<file path="config.mk">
export PLATFORM = ihp-sg13g2
export DESIGN_NAME = beam_sum_acc
export DESIGN_NICKNAME = d
export VERILOG_FILES = /design/src/rtl/beam_sum_acc.sv
export SDC_FILE = /design/constraint.sdc
export NUM_CORES = 1
export LEC_CHECK = 0
export BUFFER_PORTS_ARGS = -buffer_cell sg13g2_buf_2
export CAP_MARGIN = 20
export CORE_MARGIN = 22
export CORE_UTILIZATION = 50
export DETAILED_ROUTE_END_ITERATION = 16
export GPL_TIMING_DRIVEN = 0
export PLACE_DENSITY = 0.72
export SETUP_SLACK_MARGIN = 0.5
export SLEW_MARGIN = 20
export SYNTH_ARGS = -nofsm -noshare
export SYNTH_HDL_FRONTEND = slang
export SYNTH_SLANG_ARGS = --single-unit
</file>
<file path="constraint.sdc">
create_clock -name clk -period 2.71 [get_ports clk]
set_input_delay 0.4065 -clock clk [delete_from_list [all_inputs] [get_ports clk]]
set_output_delay 0.4065 -clock clk [all_outputs]
set_load 0.05 [all_outputs]
</file>
<file path="src/rtl/beam_sum_acc.sv">
// Delay-and-sum accumulator: sums CHANNELS signed samples per beam into a registered valid/ready output.
// Optional macro BEAM_SUM_AVG_EN: output the channel mean (sum >>> log2(CHANNELS)) instead of the raw sum.
module beam_sum_acc #(
  parameter int DATA_WIDTH = 16,
  parameter int CHANNELS   = 8,
  parameter int SUM_WIDTH  = 19
) (
  input  logic                  clk,
  input  logic                  reset,
  input  logic [DATA_WIDTH-1:0] din,
  input  logic                  din_valid,
  output logic                  din_ready,
  output logic [SUM_WIDTH-1:0]  sum_out,
  output logic                  sum_valid,
  input  logic                  sum_ready,
  output logic [7:0]            ch_idx,
  output logic [15:0]           beam_cnt,
  output logic                  ovf,
  output logic                  dbg_state
);

  // Handshake: a beat transfers on a rising clk edge where valid & ready are both high;
  // valid never depends on ready, and sum_out holds steady while sum_valid & !sum_ready.

  localparam int         LOG2_CH = $clog2(CHANNELS);
  localparam logic [7:0] LAST_CH = 8'(CHANNELS - 1);

  typedef enum logic {ACCUM = 1'b0, STALL = 1'b1} state_t;

  logic [SUM_WIDTH-1:0] r_acc;
  logic [7:0]           r_ch_idx;
  logic [SUM_WIDTH-1:0] r_sum_out;
  logic                 r_sum_valid;
  logic [15:0]          r_beam_cnt;
  logic                 r_ovf;

  state_t               w_state;
  logic                 w_din_ready;
  logic                 w_last;
  logic                 w_accept;
  logic                 w_take;
  logic                 w_out_free;
  logic                 w_load;
  logic                 w_ovf_evt;
  logic [SUM_WIDTH-1:0] w_din_ext;
  logic [SUM_WIDTH-1:0] w_total;
  logic [SUM_WIDTH-1:0] w_load_val;

  assign w_last     = (r_ch_idx == LAST_CH);
  assign w_din_ext  = {{(SUM_WIDTH-DATA_WIDTH){din[DATA_WIDTH-1]}}, din};
  assign w_total    = r_acc + w_din_ext;
  assign w_take     = r_sum_valid & sum_ready;
  assign w_out_free = ~r_sum_valid | sum_ready;
  assign w_accept   = din_valid & w_din_ready;
  assign w_load     = w_accept & w_last & w_out_free;
  // Unreachable while the stall logic holds; flags a broken invariant.
  assign w_ovf_evt  = w_accept & w_last & ~w_out_free;

`ifdef BEAM_SUM_AVG_EN
  assign w_load_val = SUM_WIDTH'($signed(w_total) >>> LOG2_CH);
`else
  assign w_load_val = w_total;
`endif

  // The stall is purely combinational: the last channel waits until the output register frees up.
  always_comb begin
    w_state     = ACCUM;
    w_din_ready = 1'b1;
    if (w_last && r_sum_valid && !sum_ready) begin
      w_state     = STALL;
      w_din_ready = 1'b0;
    end
  end

  always_ff @(posedge clk or negedge reset) begin
    if (!reset) begin
      r_acc       <= '0;
      r_ch_idx    <= '0;
      r_sum_out   <= '0;
      r_sum_valid <= 1'b0;
      r_beam_cnt  <= '0;
      r_ovf       <= 1'b0;
    end else begin
      if (w_accept) begin
        if (w_last) begin
          r_acc    <= '0;
          r_ch_idx <= '0;
        end else begin
          r_acc    <= w_total;
          r_ch_idx <= r_ch_idx + 8'd1;
        end
      end
      if (w_load) begin
        r_sum_out   <= w_load_val;
        r_sum_valid <= 1'b1;
      end else if (w_take) begin
        r_sum_valid <= 1'b0;
      end
      if (w_take) begin
        r_beam_cnt <= r_beam_cnt + 16'd1;
      end
      if (w_ovf_evt) begin
        r_ovf <= 1'b1;
      end
    end
  end

  assign din_ready = w_din_ready;
  assign sum_out   = r_sum_out;
  assign sum_valid = r_sum_valid;
  assign ch_idx    = r_ch_idx;
  assign beam_cnt  = r_beam_cnt;
  assign ovf       = r_ovf;
  assign dbg_state = w_state;

endmodule

</file>
==> results of run 1 <==
-- through the flow --
step | power [W] | instances
floorplan | 0.00308 | 482
global placement | 0.00345 | 544
detailed placement | 0.00353 | 577
CTS | 0.00427 | 595
global route | 0.00450 | 604
finish | 0.00428 | 604
-- final cells by class --
type,count,area share [%]
Multi-Input combinational cell,361,42.7
Sequential cell,63,35.5
Timing Repair Buffer,104,10.6
Buffer,35,5.05
Clock buffer,17,4.51
Inverter,22,1.38
Tie cell,1,0.0835
Clock inverter,1,0.0626
-- where the power goes --
part,switching [W],internal [W]
Sequential,0.000147,0.00169
Combinational,0.00104,0.000693
Clock,0.000268,0.000445
Total,0.00145,0.00283
-- registers in the layout, summed over array words and instances, names as in the netlist --
register and count:
r_acc 19, beam_cnt 16, sum_out 19, sum_valid 1, ch_idx 8
-- routing by layer --
layer,share of wire (%),routed length [µm]
Metal2,52,8170
Metal3,45,7100
Metal4,2.9,458
Metal5,0.025,4
-- Yosys cell counts (all sizes together) --
| master | number | area share, % |
|---|---|---|
| dfrbpq | 63 | 42 |
| nand2 | 56 | 5.7 |
| o21ai | 54 | 6.7 |
| xnor2 | 36 | 7.1 |
| buf | 35 | 5.9 |
| nor2 | 32 | 3.3 |
| nand3 | 24 | 3.0 |
| inv | 22 | 1.6 |
| nor3 | 21 | 2.7 |
| nand4 | 17 | 2.5 |
| a21o | 15 | 2.6 |
| a21oi | 15 | 1.9 |
| xor2 | 14 | 2.8 |
| and2 | 13 | 1.6 |
| nand2b | 11 | 1.4 |
| a221oi | 9 | 1.8 |
| or3 | 7 | 1.3 |
| a22oi | 6 | 0.89 |
| and3 | 6 | 1.0 |
| or2 | 6 | 0.77 |
| mux2 | 5 | 1.3 |
| nand3b | 5 | 0.86 |
| nor2b | 5 | 0.62 |
| nor4 | 2 | 0.30 |
| or4 | 2 | 0.39 |
| tielo | 1 | 0.099 |
-- cells by family (layout without fill, tap and decap cells) --
family | Yosys count | in the layout
buffers and inverters | 57 | 179
AO/OA/AOI/OAI | 99 | 99
other | 1 | 1
flip-flops | 63 | 63
multiplexers | 5 | 5
XOR/XNOR | 50 | 50
AND/OR/NAND/NOR | 207 | 207
-- worst register-to-register path, stage by stage (launching register included) --
cell             delay [ns]
sg13g2_dfrbpq_1        0.19
sg13g2_buf_8           0.08
sg13g2_buf_2           0.11
sg13g2_o21ai_1         0.06
sg13g2_and2_1          0.08
sg13g2_a22oi_1         0.18
sg13g2_a221oi_1        0.14
sg13g2_a221oi_1        0.17
sg13g2_buf_4           0.14
sg13g2_buf_4           0.11
sg13g2_or3_1           0.11
sg13g2_buf_4           0.12
sg13g2_and3_2          0.17
sg13g2_mux2_1          0.16
sg13g2_or4_1           0.20
-- timing repair --
action	4_1_cts	5_1_grt
gates resized for setup	12	6
hold buffers	0	0
setup endpoints to repair	19	17
gates cloned	0	0
setup buffers	0	9
endpoints found under the hold margin	0	0
pin swaps	1	7
-- path summary, 6_finish.rpt --
| kind | start | end | slack, ns |
|---|---|---|---|
| max in group asynchronous | reset | sum_out[3] | 1.54 |
| min in group asynchronous | reset | sum_out[16] | 0.49 |
| hold / removal | beam_cnt[15] | beam_cnt[15] | 0.28 |
| setup / recovery | r_acc[5] | r_acc[16] | 0.60 |
| hold reg to reg | beam_cnt[15] | beam_cnt[15] | 0.28 |
| setup reg to reg | r_acc[5] | r_acc[16] | 0.60 |
==> results.txt, run 1 <==
run status -> complete, but fails checks
violated checks -> max-fanout violations
count of buffer and inverter cells on the critical path -> 5
number of max-slew violations in the final report -> 0
number of buffers on the longest clock path -> 2
most used routing layer -> Metal2
Initial Utilization -> 51.9%
synthesized netlist net count -> 502
placement-stage worst setup slack -> -0.0782 ns
Tapcells -> 0
most common library cell in the layout ignoring fill and taps -> sg13g2_buf_2
IO buf count -> 62
distinct cell type count after synthesis -> 38
transition at the pin with the smallest max-transition slack -> 0.403 ns
type of the worst min-delay path -> reg -> reg
floorplan die height -> 165 µm
main combinational cell family by area after synthesis -> simple AND/OR/NAND/NOR gates
sequential-to-total area share from yosys stat -> 42.0%
HPWL after detailed placement -> 12,000 µm
maximum frequency from static timing analysis -> 474 MHz
reg2reg path depth -> 14
FF+latch count, synth -> 63
slowest stage cell, crit path -> sg13g2_or4_1
Synth Instances -> 482
Layout Nets -> 625
cell area after layout -> 8690 µm²
Worst EP arrival -> 2.32 ns
largest stage delay on the critical path -> 0.20 ns
via count -> 3,719
detailed-route wire length per cell -> 26.0 µm
number of search-and-repair iterations in the first detailed-routing pass -> 4
global-route usage over all layers -> 7.83%
number of violations of the max-capacitance limit -> 0
logic depth of the worst path, buffers included -> 14
WHS -> 0.279 ns
Setup TNS Final -> 0 ns
max-fanout violation count -> 1
compound-gate portion of the synthesized area -> 13.8%
simple-gate area share of the yosys netlist -> 25.4%
cell type group with the largest total delay on the critical path -> buffers and inverters
static leakage -> 401 nW
Std-Cell Core Area -> 14,200 µm²
share of synthesized area spent on multiplexers -> 1.26%
die width -> 165 µm
Metal4 capacity usage during global routing -> 0.0339%
maximum number of pins on one net before global-route repair -> 17
Final Hold Violating Endpoints -> 0
DRC errors left -> 0
TritonCTS Buffers -> 17
antenna diode instance count -> 0
clock insertion delay at the later pin of the skew report -> 0.33 ns
initial antenna violation count -> 0
type of the worst setup path -> reg -> reg
setup repair after global routing missed its margin -> true
clock sinks -> 63
clock skew -> 0.0115 ns
Std-Cell Rows -> 31
power density cells -> 492 nW/µm²
startpoint type of the worst setup path -> flop
final critical-path share of the clock period -> 77.8%
largest fanout on the critical path -> 8
Synth-to-Final Area Change -> 18.2%
vias in the first global route -> 3,654
Post-DRT Antenna Nets -> 0
setup violators final -> 0
vias per std cell -> 6.16
most frequent cell on the critical path -> sg13g2_buf_4
total global routing overflow -> 0
filler cell count -> 743
worst relative slew slack -> 83.9%
global-route Metal3 utilization -> 12.5%
area taken by multi-input logic gates -> 3710 µm²
worst path cell trace -> buf_8, buf_2, o21ai_1, and2_1, a22oi_1, a221oi_1, a221oi_1, buf_4, buf_4, or3_1, buf_4, and3_2, mux2_1, or4_1
nature of the critical path endpoint -> flop
Yosys warning count -> 1
number of levels in the clock H-tree -> 4
final WL -> 15,700 µm
Clock Tree Root -> sg13g2_buf_4
Metal2 capacity usage during global routing -> 19.6%
Peak VDD IR -> 5.41 mV
register area -> 3090 µm²
floorplan die area -> 27,300 µm²
clock transition at the registers of the reported paths -> 0.03 ns
worst hold path cell count -> 1
synthesized cell area -> 7350 µm²
commonest non-fill, non-tap cells in the layout -> sg13g2_buf_2, sg13g2_dfrbpq_1, sg13g2_o21ai_1, sg13g2_nand2_1, sg13g2_buf_1
post-layout worst setup margin -> 0.601 ns
core utilization of the finished layout -> 61.3%
global-route wire length before repair -> 24,100 µm
syn_area_per_cell -> 15.3 µm²
post-detailed-placement cell area -> 8150 µm²
xor-xnor portion of the synthesized cell area -> 9.87%
Top-Level Pins -> 67
worst endpoint required time -> 2.92 ns
TritonCTS clock tree -> done
Final GP Congestion -> 0.487
proportion of layout cells with a drive suffix above 1 -> 21.0%
1st-iter DRT viols -> 212
time the final worst path needs with I/O delays and setup -> 2.11 ns
No activity file was read; power rests on OpenSTA's default activity.
==> run 2: changes to the inputs <==
--- a/config.mk
+++ b/config.mk
@@ -5,13 +5,14 @@
 export SDC_FILE = /design/constraint.sdc
 export NUM_CORES = 1
 export LEC_CHECK = 0
+export ABC_AREA = 1
 export BUFFER_PORTS_ARGS = -buffer_cell sg13g2_buf_2
 export CAP_MARGIN = 20
 export CORE_MARGIN = 22
 export CORE_UTILIZATION = 50
 export DETAILED_ROUTE_END_ITERATION = 16
 export GPL_TIMING_DRIVEN = 0
-export PLACE_DENSITY = 0.72
+export PLACE_DENSITY = 0.74
 export SETUP_SLACK_MARGIN = 0.5
 export SLEW_MARGIN = 20
 export SYNTH_ARGS = -nofsm -noshare
==> constraint.sdc (replaced) <==
create_clock -name clk -period 2.21 [get_ports clk]
set_input_delay 0.3315 -clock clk [delete_from_list [all_inputs] [get_ports clk]]
set_output_delay 0.3315 -clock clk [all_outputs]
set_load 0.05 [all_outputs]
==> run 2 against run 1 <==
Synthesized cell count is 23% lower. Cell area is 6.2% lower. The run still ends with max-fanout violations unresolved. Die area is 14% lower. Area after synthesis is 19% lower. Clock power is 35% higher. Wire length is 9.4% lower. Largest power group unchanged. Setup slack worse by 0.51 ns. Non-clock buffer count is 78 higher. Register-to-register slack worse by 0.51 ns.
==> results.txt, run 2 <==
antenna diode instance count -> 0 (unchanged)
TritonCTS clock tree -> done
floorplan die area -> 23,400 µm² (-14%)
max-fanout violation count -> 1 (unchanged)
HPWL after detailed placement -> 8480 µm (-29%)
1st-iter DRT viols -> 191 (-9.9%)
most frequent cells after synthesis -> sg13g2_dfrbpq_1, sg13g2_nand2_1, sg13g2_inv_1
setup violators final -> 0 (unchanged)
proportion of layout cells with a drive suffix above 1 -> 23.0% (+2.0 points)
run status -> complete, but fails checks
Final GP Congestion -> 0.505 (+3.8%)
worst reg2reg path startpoint -> r_acc[2]
number of violations of the max-capacitance limit -> 0 (unchanged)
Final Hold Violating Endpoints -> 0 (unchanged)
Worst EP arrival -> 2.32 ns (about the same)
TritonCTS Buffers -> 17 (unchanged)
commonest non-fill, non-tap cells in the layout -> sg13g2_buf_1, sg13g2_buf_2, sg13g2_dfrbpq_1, sg13g2_inv_1, sg13g2_nand2_1
clock sinks -> 63 (unchanged)
core utilization of the finished layout -> 71.0% (+9.7 points)
total global routing overflow -> 0 (unchanged)
final WL -> 14,300 µm (-9.4%)
main area contributors after synthesis -> sg13g2_dfrbpq_1, sg13g2_nand2_1, sg13g2_xor2_1
post-layout worst setup margin -> 0.0920 ns (-0.509 ns)
Final Non-Filler Cells -> 613 (+1.5%)
Tapcells -> 0 (unchanged)
initial antenna violation count -> 0 (unchanged)
final critical-path share of the clock period -> 95.8% (+18 points)
Synth Instances -> 373 (-23%)
type of the worst min-delay path -> in -> reg
Std-Cell Core Area -> 11,500 µm² (-19%)
WHS -> 0.226 ns (-0.0526 ns)
syn_area_per_cell -> 15.9 µm² (+4.4%)
clock insertion delay at the later pin of the skew report -> 0.33 ns (about the same)
portion of synthesized cell area occupied by the leading cell type -> 52.0% (+10 points)
worst endpoint required time -> 2.41 ns (-0.51 ns)
type of the worst setup path -> reg -> reg
synthesized netlist net count -> 393 (-22%)
Setup TNS Final -> 0 ns (unchanged)
IO buf count -> 64 (+3.2%)
startpoint type of the worst setup path -> flop
Post-DRT Antenna Nets -> 0 (unchanged)
synthesized cell area -> 5940 µm² (-19%)
largest fanout on the critical path -> 3 (-5)
worst relative slew slack -> 88.0% (+4.1 points)
distinct cell type count after synthesis -> 27 (-29%)
clock skew -> 0.00620 ns (-0.00531 ns)
violated checks -> max-fanout violations
nature of the critical path endpoint -> flop
via count -> 3,233 (-13%)
static leakage -> 264 nW (-34%)
global-route wire length before repair -> 20,500 µm (-15%)
Main synth FF type -> sg13g2_dfrbpq_1
maximum frequency from static timing analysis -> 472 MHz (-0.42%)
Peak VDD IR -> 13.5 mV (+150%)
setup slack on the worst flop-to-flop path -> 0.09 ns (-0.51 ns)
setup repair after global routing missed its margin -> true
Top-Level Pins -> 67 (unchanged)
maximum number of pins on one net before global-route repair -> 17 (unchanged)
time the final worst path needs with I/O delays and setup -> 2.12 ns (+0.00889 ns)
filler cell count -> 533 (-28%)
number of buffers on the longest clock path -> 2 (unchanged)
DRC errors left -> 0 (unchanged)
sequential-to-total area share from yosys stat -> 52.0% (+10 points)
destination of the worst register-to-register timing path -> r_acc[3]
most repeated cell in the gate-level netlist after synthesis -> sg13g2_dfrbpq_1
Layout Nets -> 621 (-0.64%)
Clock Tree Root -> sg13g2_buf_4
worst hold path cell count -> 3 (+2)
Std-Cell Rows -> 28 (-9.7%)
transition at the pin with the smallest max-transition slack -> 0.300 ns (-0.103 ns)
number of levels in the clock H-tree -> 4 (unchanged)
power density cells -> 664 nW/µm² (+35%)
Hold Path End -> ch_idx[3]
start point of the worst hold path -> din_valid
number of search-and-repair iterations in the first detailed-routing pass -> 4 (unchanged)
cell type with the largest total area after synthesis -> sg13g2_dfrbpq_1
detailed-route wire length per cell -> 23.3 µm (-11%)
Yosys warning count -> 1 (unchanged)
die width -> 153 µm (-7.4%)
vias per std cell -> 5.27 (-14%)
dpl cells -> 454 (-21%)
placement-stage worst setup slack -> 0.0929 ns (+0.171 ns)
clock transition at the registers of the reported paths -> 0.03 ns (about the same)
global-route usage over all layers -> 7.84% (+0.0099 points)
FF+latch count, synth -> 63 (unchanged)
Synth-to-Final Area Change -> 37.2%
floorplan die height -> 153 µm (-7.4%)
Initial Utilization -> 51.7% (-0.15 points)
vias in the first global route -> 3,167 (-13%)
number of max-slew violations in the final report -> 0 (unchanged)
most common library cell in the layout ignoring fill and taps -> sg13g2_buf_1
reg2reg path depth -> 22 (+8)
run 2: critical path: stages, from the launching register on:
cell	delay, ns
sg13g2_dfrbpq_1	0.22
sg13g2_xor2_1	0.23
sg13g2_nand2_1	0.14
sg13g2_nand2_2	0.06
sg13g2_buf_1	0.07
sg13g2_buf_1	0.06
sg13g2_buf_1	0.06
sg13g2_buf_1	0.06
sg13g2_buf_1	0.06
sg13g2_buf_1	0.06
sg13g2_buf_1	0.07
sg13g2_buf_1	0.07
sg13g2_buf_1	0.06
sg13g2_buf_1	0.07
sg13g2_buf_1	0.07
sg13g2_buf_1	0.07
sg13g2_buf_1	0.06
sg13g2_buf_1	0.06
sg13g2_buf_1	0.07
sg13g2_buf_1	0.07
sg13g2_xor2_1	0.13
sg13g2_nand2_1	0.09
sg13g2_o21ai_1	0.06
run 2: worst max path at each step:
stage,from,endpoint,slack [ns],cells after the start
CTS,r_acc[0],r_acc[17],0.38,22
floorplan,din[0],r_acc[17],0.43,23
global placement,din[0],r_acc[17],0.17,24
finish,r_acc[2],r_acc[3],0.09,22
global route,r_acc[2],r_acc[3],-0.008,22
detailed placement,din[0],r_acc[17],0.09,23
run 2: area by class of cell:
cell class	instances	area, µm²	share of cell area [%]
timing repair buffer	209	1660	20.3
tie	1	7.26	0.0890
clock inverter	1	5.44	0.0668
inverter	53	292	3.58
clock buffer	30	486	5.97
buffer	8	68.9	0.846
sequential	63	3090	38.0
multi-input combinational	248	2540	31.2
run 2: logic make-up (layout without fill, tap and decap cells):
group / count (synthesis) / in the layout / synth area share (%)
muxes: 11 / 11 / 3.36
buffers and inverters: 61 / 301 / 5.99
DFF: 63 / 63 / 52.0
other: 1 / 1 / 0.122
AOI/OAI and AO/OA: 36 / 36 / 5.56
and+or+nand+nor: 161 / 161 / 23.2
xor gates and xnor gates: 40 / 40 / 9.78
run 2: power breakdown:
part,internal [W],switching (W)
logic,0.000875,0.00127
clock network,0.000612,0.000349
registers,0.00212,0.000182
run 2: timing repair:
action / CTS / global route
gates resized for setup: 7 / 16
setup buffers: 99 / 29
gates cloned: 0 / 0
pin swaps: 9 / 11
endpoints found under the hold margin: 0 / 0
setup endpoints to repair: 27 / 35
hold buffers: 0 / 0
run 2: routing by layer:
metal	routed length, µm	vias to the layer above	part of all wire [%]	track usage [%]
Metal1	-	1677	-	-
Metal2	8240	1423	58	22.1
Metal3	5080	129	36	10.3
Metal4	931	4	6.5	0.450
Metal5	14	-	0.098	0
run 2: per-stage QoR:
step	cell area (µm²)	total power, W
global placement	6540	0.00393
detailed placement	6660	0.00399
global route	8150	0.00569
finish	8150	0.00541
CTS	7890	0.00528
floorplan	5960	0.00355
==> run 3: changes to the inputs <==
==> constraint.sdc (replaced) <==
create_clock -name clk -period 2.12 [get_ports clk]
set_input_delay 0.318 -clock clk [delete_from_list [all_inputs] [get_ports clk]]
set_output_delay 0.318 -clock clk [all_outputs]
set_load 0.05 [all_outputs]
==> run 3 against run 2 <==
The flow still finishes with violations (max-fanout violations). Sequential power increased by 4%. Largest power group unchanged. Critical path type unchanged. Clock-buffer cell count rose by 1. Cell area is 4.5% lower. Maximum frequency rose by 7.8%. Final cell count decreased by 10%. Clock skew is 0.0014 ns lower. Hold slack got worse by 0.029 ns. Core utilization fell by 3.2 points. Clock power is 3.7% higher.
==> results.txt, run 3 (same netlist as run 2, synthesis figures left out) <==
run status -> complete, but fails checks
violated checks -> max-fanout violations
Layout Nets -> 557 (-10%)
vias per std cell -> 5.35 (+1.4%)
type of the worst setup path -> reg -> reg
max-fanout violation count -> 1 (unchanged)
portion of total power attributed to the clock network -> 18.3% (+0.5 points)
floorplan die area -> 23,400 µm² (unchanged)
Initial Utilization -> 51.7% (unchanged)
1st-iter DRT viols -> 134 (-30%)
slowest stage cell, crit path -> sg13g2_dfrbpq_2
final WL -> 12,100 µm (-15%)
Top-Level Pins -> 67 (unchanged)
floorplan die height -> 153 µm (unchanged)
global-route wire length before repair -> 18,200 µm (-11%)
clock sinks -> 63 (unchanged)
Tapcells -> 0 (unchanged)
count of buffer and inverter cells on the critical path -> 15 (-1)
Synth-to-Final Area Change -> 31.1%
setup repair after global routing missed its margin -> true
die width -> 153 µm (unchanged)
TritonCTS Buffers -> 17 (unchanged)
worst reg2reg path startpoint -> r_acc[1]
worst endpoint required time -> 2.33 ns (-0.08 ns)
time the final worst path needs with I/O delays and setup -> 1.96 ns (-0.153 ns)
Final GP Congestion -> 0.510 (+0.99%)
Std-Cell Rows -> 28 (unchanged)
vias in the first global route -> 2,895 (-8.6%)
largest stage delay on the critical path -> 0.20 ns (-0.03 ns)
total global routing overflow -> 0 (unchanged)
sequential power share -> 43.9% (+1.4 points)
dpl cells -> 454 (unchanged)
Net Switching -> 0.00177 W (-1.8%)
Worst EP arrival -> 2.17 ns (-0.15 ns)
Final Hold Violating Endpoints -> 0 (unchanged)
antenna diode instance count -> 0 (unchanged)
net switching share of the total power -> 32.4% (-0.88 points)
worst relative slew slack -> 88.8% (+0.75 points)
start point of the worst hold path -> sum_ready
most common library cell in the layout ignoring fill and taps -> sg13g2_buf_1
TritonCTS clock tree -> done
share of total power in combinational logic -> 37.8% (-1.9 points)
timing startpoint of the critical path -> r_acc[1]
worst path cell trace -> nor2_2, o21ai_1, nand2_1, nand2_2, buf_1, buf_1, buf_1, buf_1, buf_1, buf_2, buf_1, buf_1, buf_1, buf_2, buf_1, buf_1, buf_1, buf_1, buf_2, xor2_1, mux2_1
initial antenna violation count -> 0 (unchanged)
static leakage -> 288 nW (+9.0%)
DRC errors left -> 0 (unchanged)
setup violators final -> 0 (unchanged)
cell type group with the largest total delay on the critical path -> buffers and inverters
HPWL after detailed placement -> 8350 µm (-1.6%)
number of max-slew violations in the final report -> 0 (unchanged)
number of levels in the clock H-tree -> 4 (unchanged)
detailed-route wire length per cell -> 22.1 µm (-5.1%)
final critical-path share of the clock period -> 92.7% (-3.2 points)
clock insertion delay at the later pin of the skew report -> 0.33 ns (about the same)
hold buffer count at CTS -> 0 (unchanged)
IO buf count -> 64 (unchanged)
number of search-and-repair iterations in the first detailed-routing pass -> 4 (unchanged)
commonest non-fill, non-tap cells in the layout -> sg13g2_buf_1, sg13g2_buf_2, sg13g2_dfrbpq_1, sg13g2_nand2_1, sg13g2_inv_1
proportion of layout cells with a drive suffix above 1 -> 28.7% (+5.7 points)
Final Non-Filler Cells -> 550 (-10%)
via count -> 2,942 (-9.0%)
clock skew -> 0.00476 ns (-0.00144 ns)
global-route usage over all layers -> 6.99% (-0.85 points)
most frequent cell on the critical path -> sg13g2_buf_1
Setup TNS Final -> 0 ns (unchanged)
type of the worst min-delay path -> in -> reg
transition at the pin with the smallest max-transition slack -> 0.282 ns (-0.0187 ns)
number of violations of the max-capacitance limit -> 0 (unchanged)
Std-Cell Core Area -> 11,500 µm² (unchanged)
Peak VDD IR -> 13.5 mV (+0.24%)
cell-internal power -> 0.00369 W (+2.3%)
largest fanout on the critical path -> 3 (unchanged)
number of buffers on the longest clock path -> 2 (unchanged)
Post-DRT Antenna Nets -> 0 (unchanged)
Clock Tree Root -> sg13g2_buf_4
maximum frequency from static timing analysis -> 509 MHz (+7.8%)
nature of the critical path endpoint -> flop
startpoint type of the worst setup path -> flop
clock transition at the registers of the reported paths -> 0.03 ns (about the same)
maximum number of pins on one net before global-route repair -> 17 (unchanged)
power density cells -> 701 nW/µm² (+5.6%)
-- run 3: changes by cell type in the layout (fill, tap and decap cells not counted), sizes merged --
cell and change:
buf -63
-- run 3: power groups by stage --
stage          logic (W)  clock network [W]  registers, W
2_1_floorplan   0.000916                  0       0.00279
6_report         0.00206           0.000997       0.00240
3_3_place_gp     0.00171                  0       0.00240
4_1_cts          0.00191            0.00102       0.00240
3_5_place_dp     0.00175                  0       0.00241
5_1_grt          0.00224            0.00107       0.00243
-- run 3: final timing paths --
kind / to / slack (ns) / cells past startpoint
worst max-delay path: sum_out[3] / 0.16 / 21
worst min-delay path: beam_cnt[0] / 0.20 / 3
worst max register to register: sum_out[3] / 0.16 / 21
worst min register to register: beam_cnt[15] / 0.28 / 1
max in group asynchronous: ch_idx[7] / 1.25 / 4
min in group asynchronous: beam_cnt[14] / 0.33 / 2
-- run 3: what timing repair did --
| action | in CTS | in global routing |
|---|---|---|
| gates resized for setup | 8 | 28 |
| setup buffers | 36 | 28 |
| cloned | 0 | 0 |
| pin swaps | 6 | 10 |
| hold endpoints to repair | 0 | 0 |
| endpoints found under the setup margin | 28 | 32 |
-- run 3: tightest hold or removal path, delay by kind of cell --
kind	cells	cell delay [ns]
XOR/XNOR	1	0.05
buffers and inverters	1	0.07
AND/OR/NAND/NOR	1	0.05
-- run 3: layer usage --
layer	track usage (%)	vias to the layer above	wire, µm
Metal3	10.2	63	4770
Metal5	0	-	0
Metal2	18.6	1329	6990
Metal1	-	1550	-
Metal4	0.137	0	386
-- run 3: area by class of cell --
cell class	count	area, µm²
buffer	8	78.0
clock buffer	31	494
clock inverter	1	5.44
fill	541	3690
inverter	53	298
multi-input combinational	248	2560
sequential	63	3110
tie	1	7.26
timing repair buffer	145	1240
-- run 3: metrics by stage --
| stage | setup slack, ns | util, % | instance area (µm²) | hold WS [ns] | total power [W] |
|---|---|---|---|---|---|
| 2_1_floorplan | 0.377 | - | 5980 | 0.279 | 0.00371 |
| 3_3_place_gp | 0.156 | 57.1 | 6560 | 0.273 | 0.00411 |
| 3_5_place_dp | 0.108 | 58.2 | 6680 | 0.274 | 0.00416 |
| 4_1_cts | 0.363 | 65.0 | 7470 | 0.180 | 0.00533 |
| 5_1_grt | 0.0391 | 67.8 | 7790 | 0.178 | 0.00575 |
| 6_report | 0.155 | 67.8 | 7790 | 0.197 | 0.00546 |
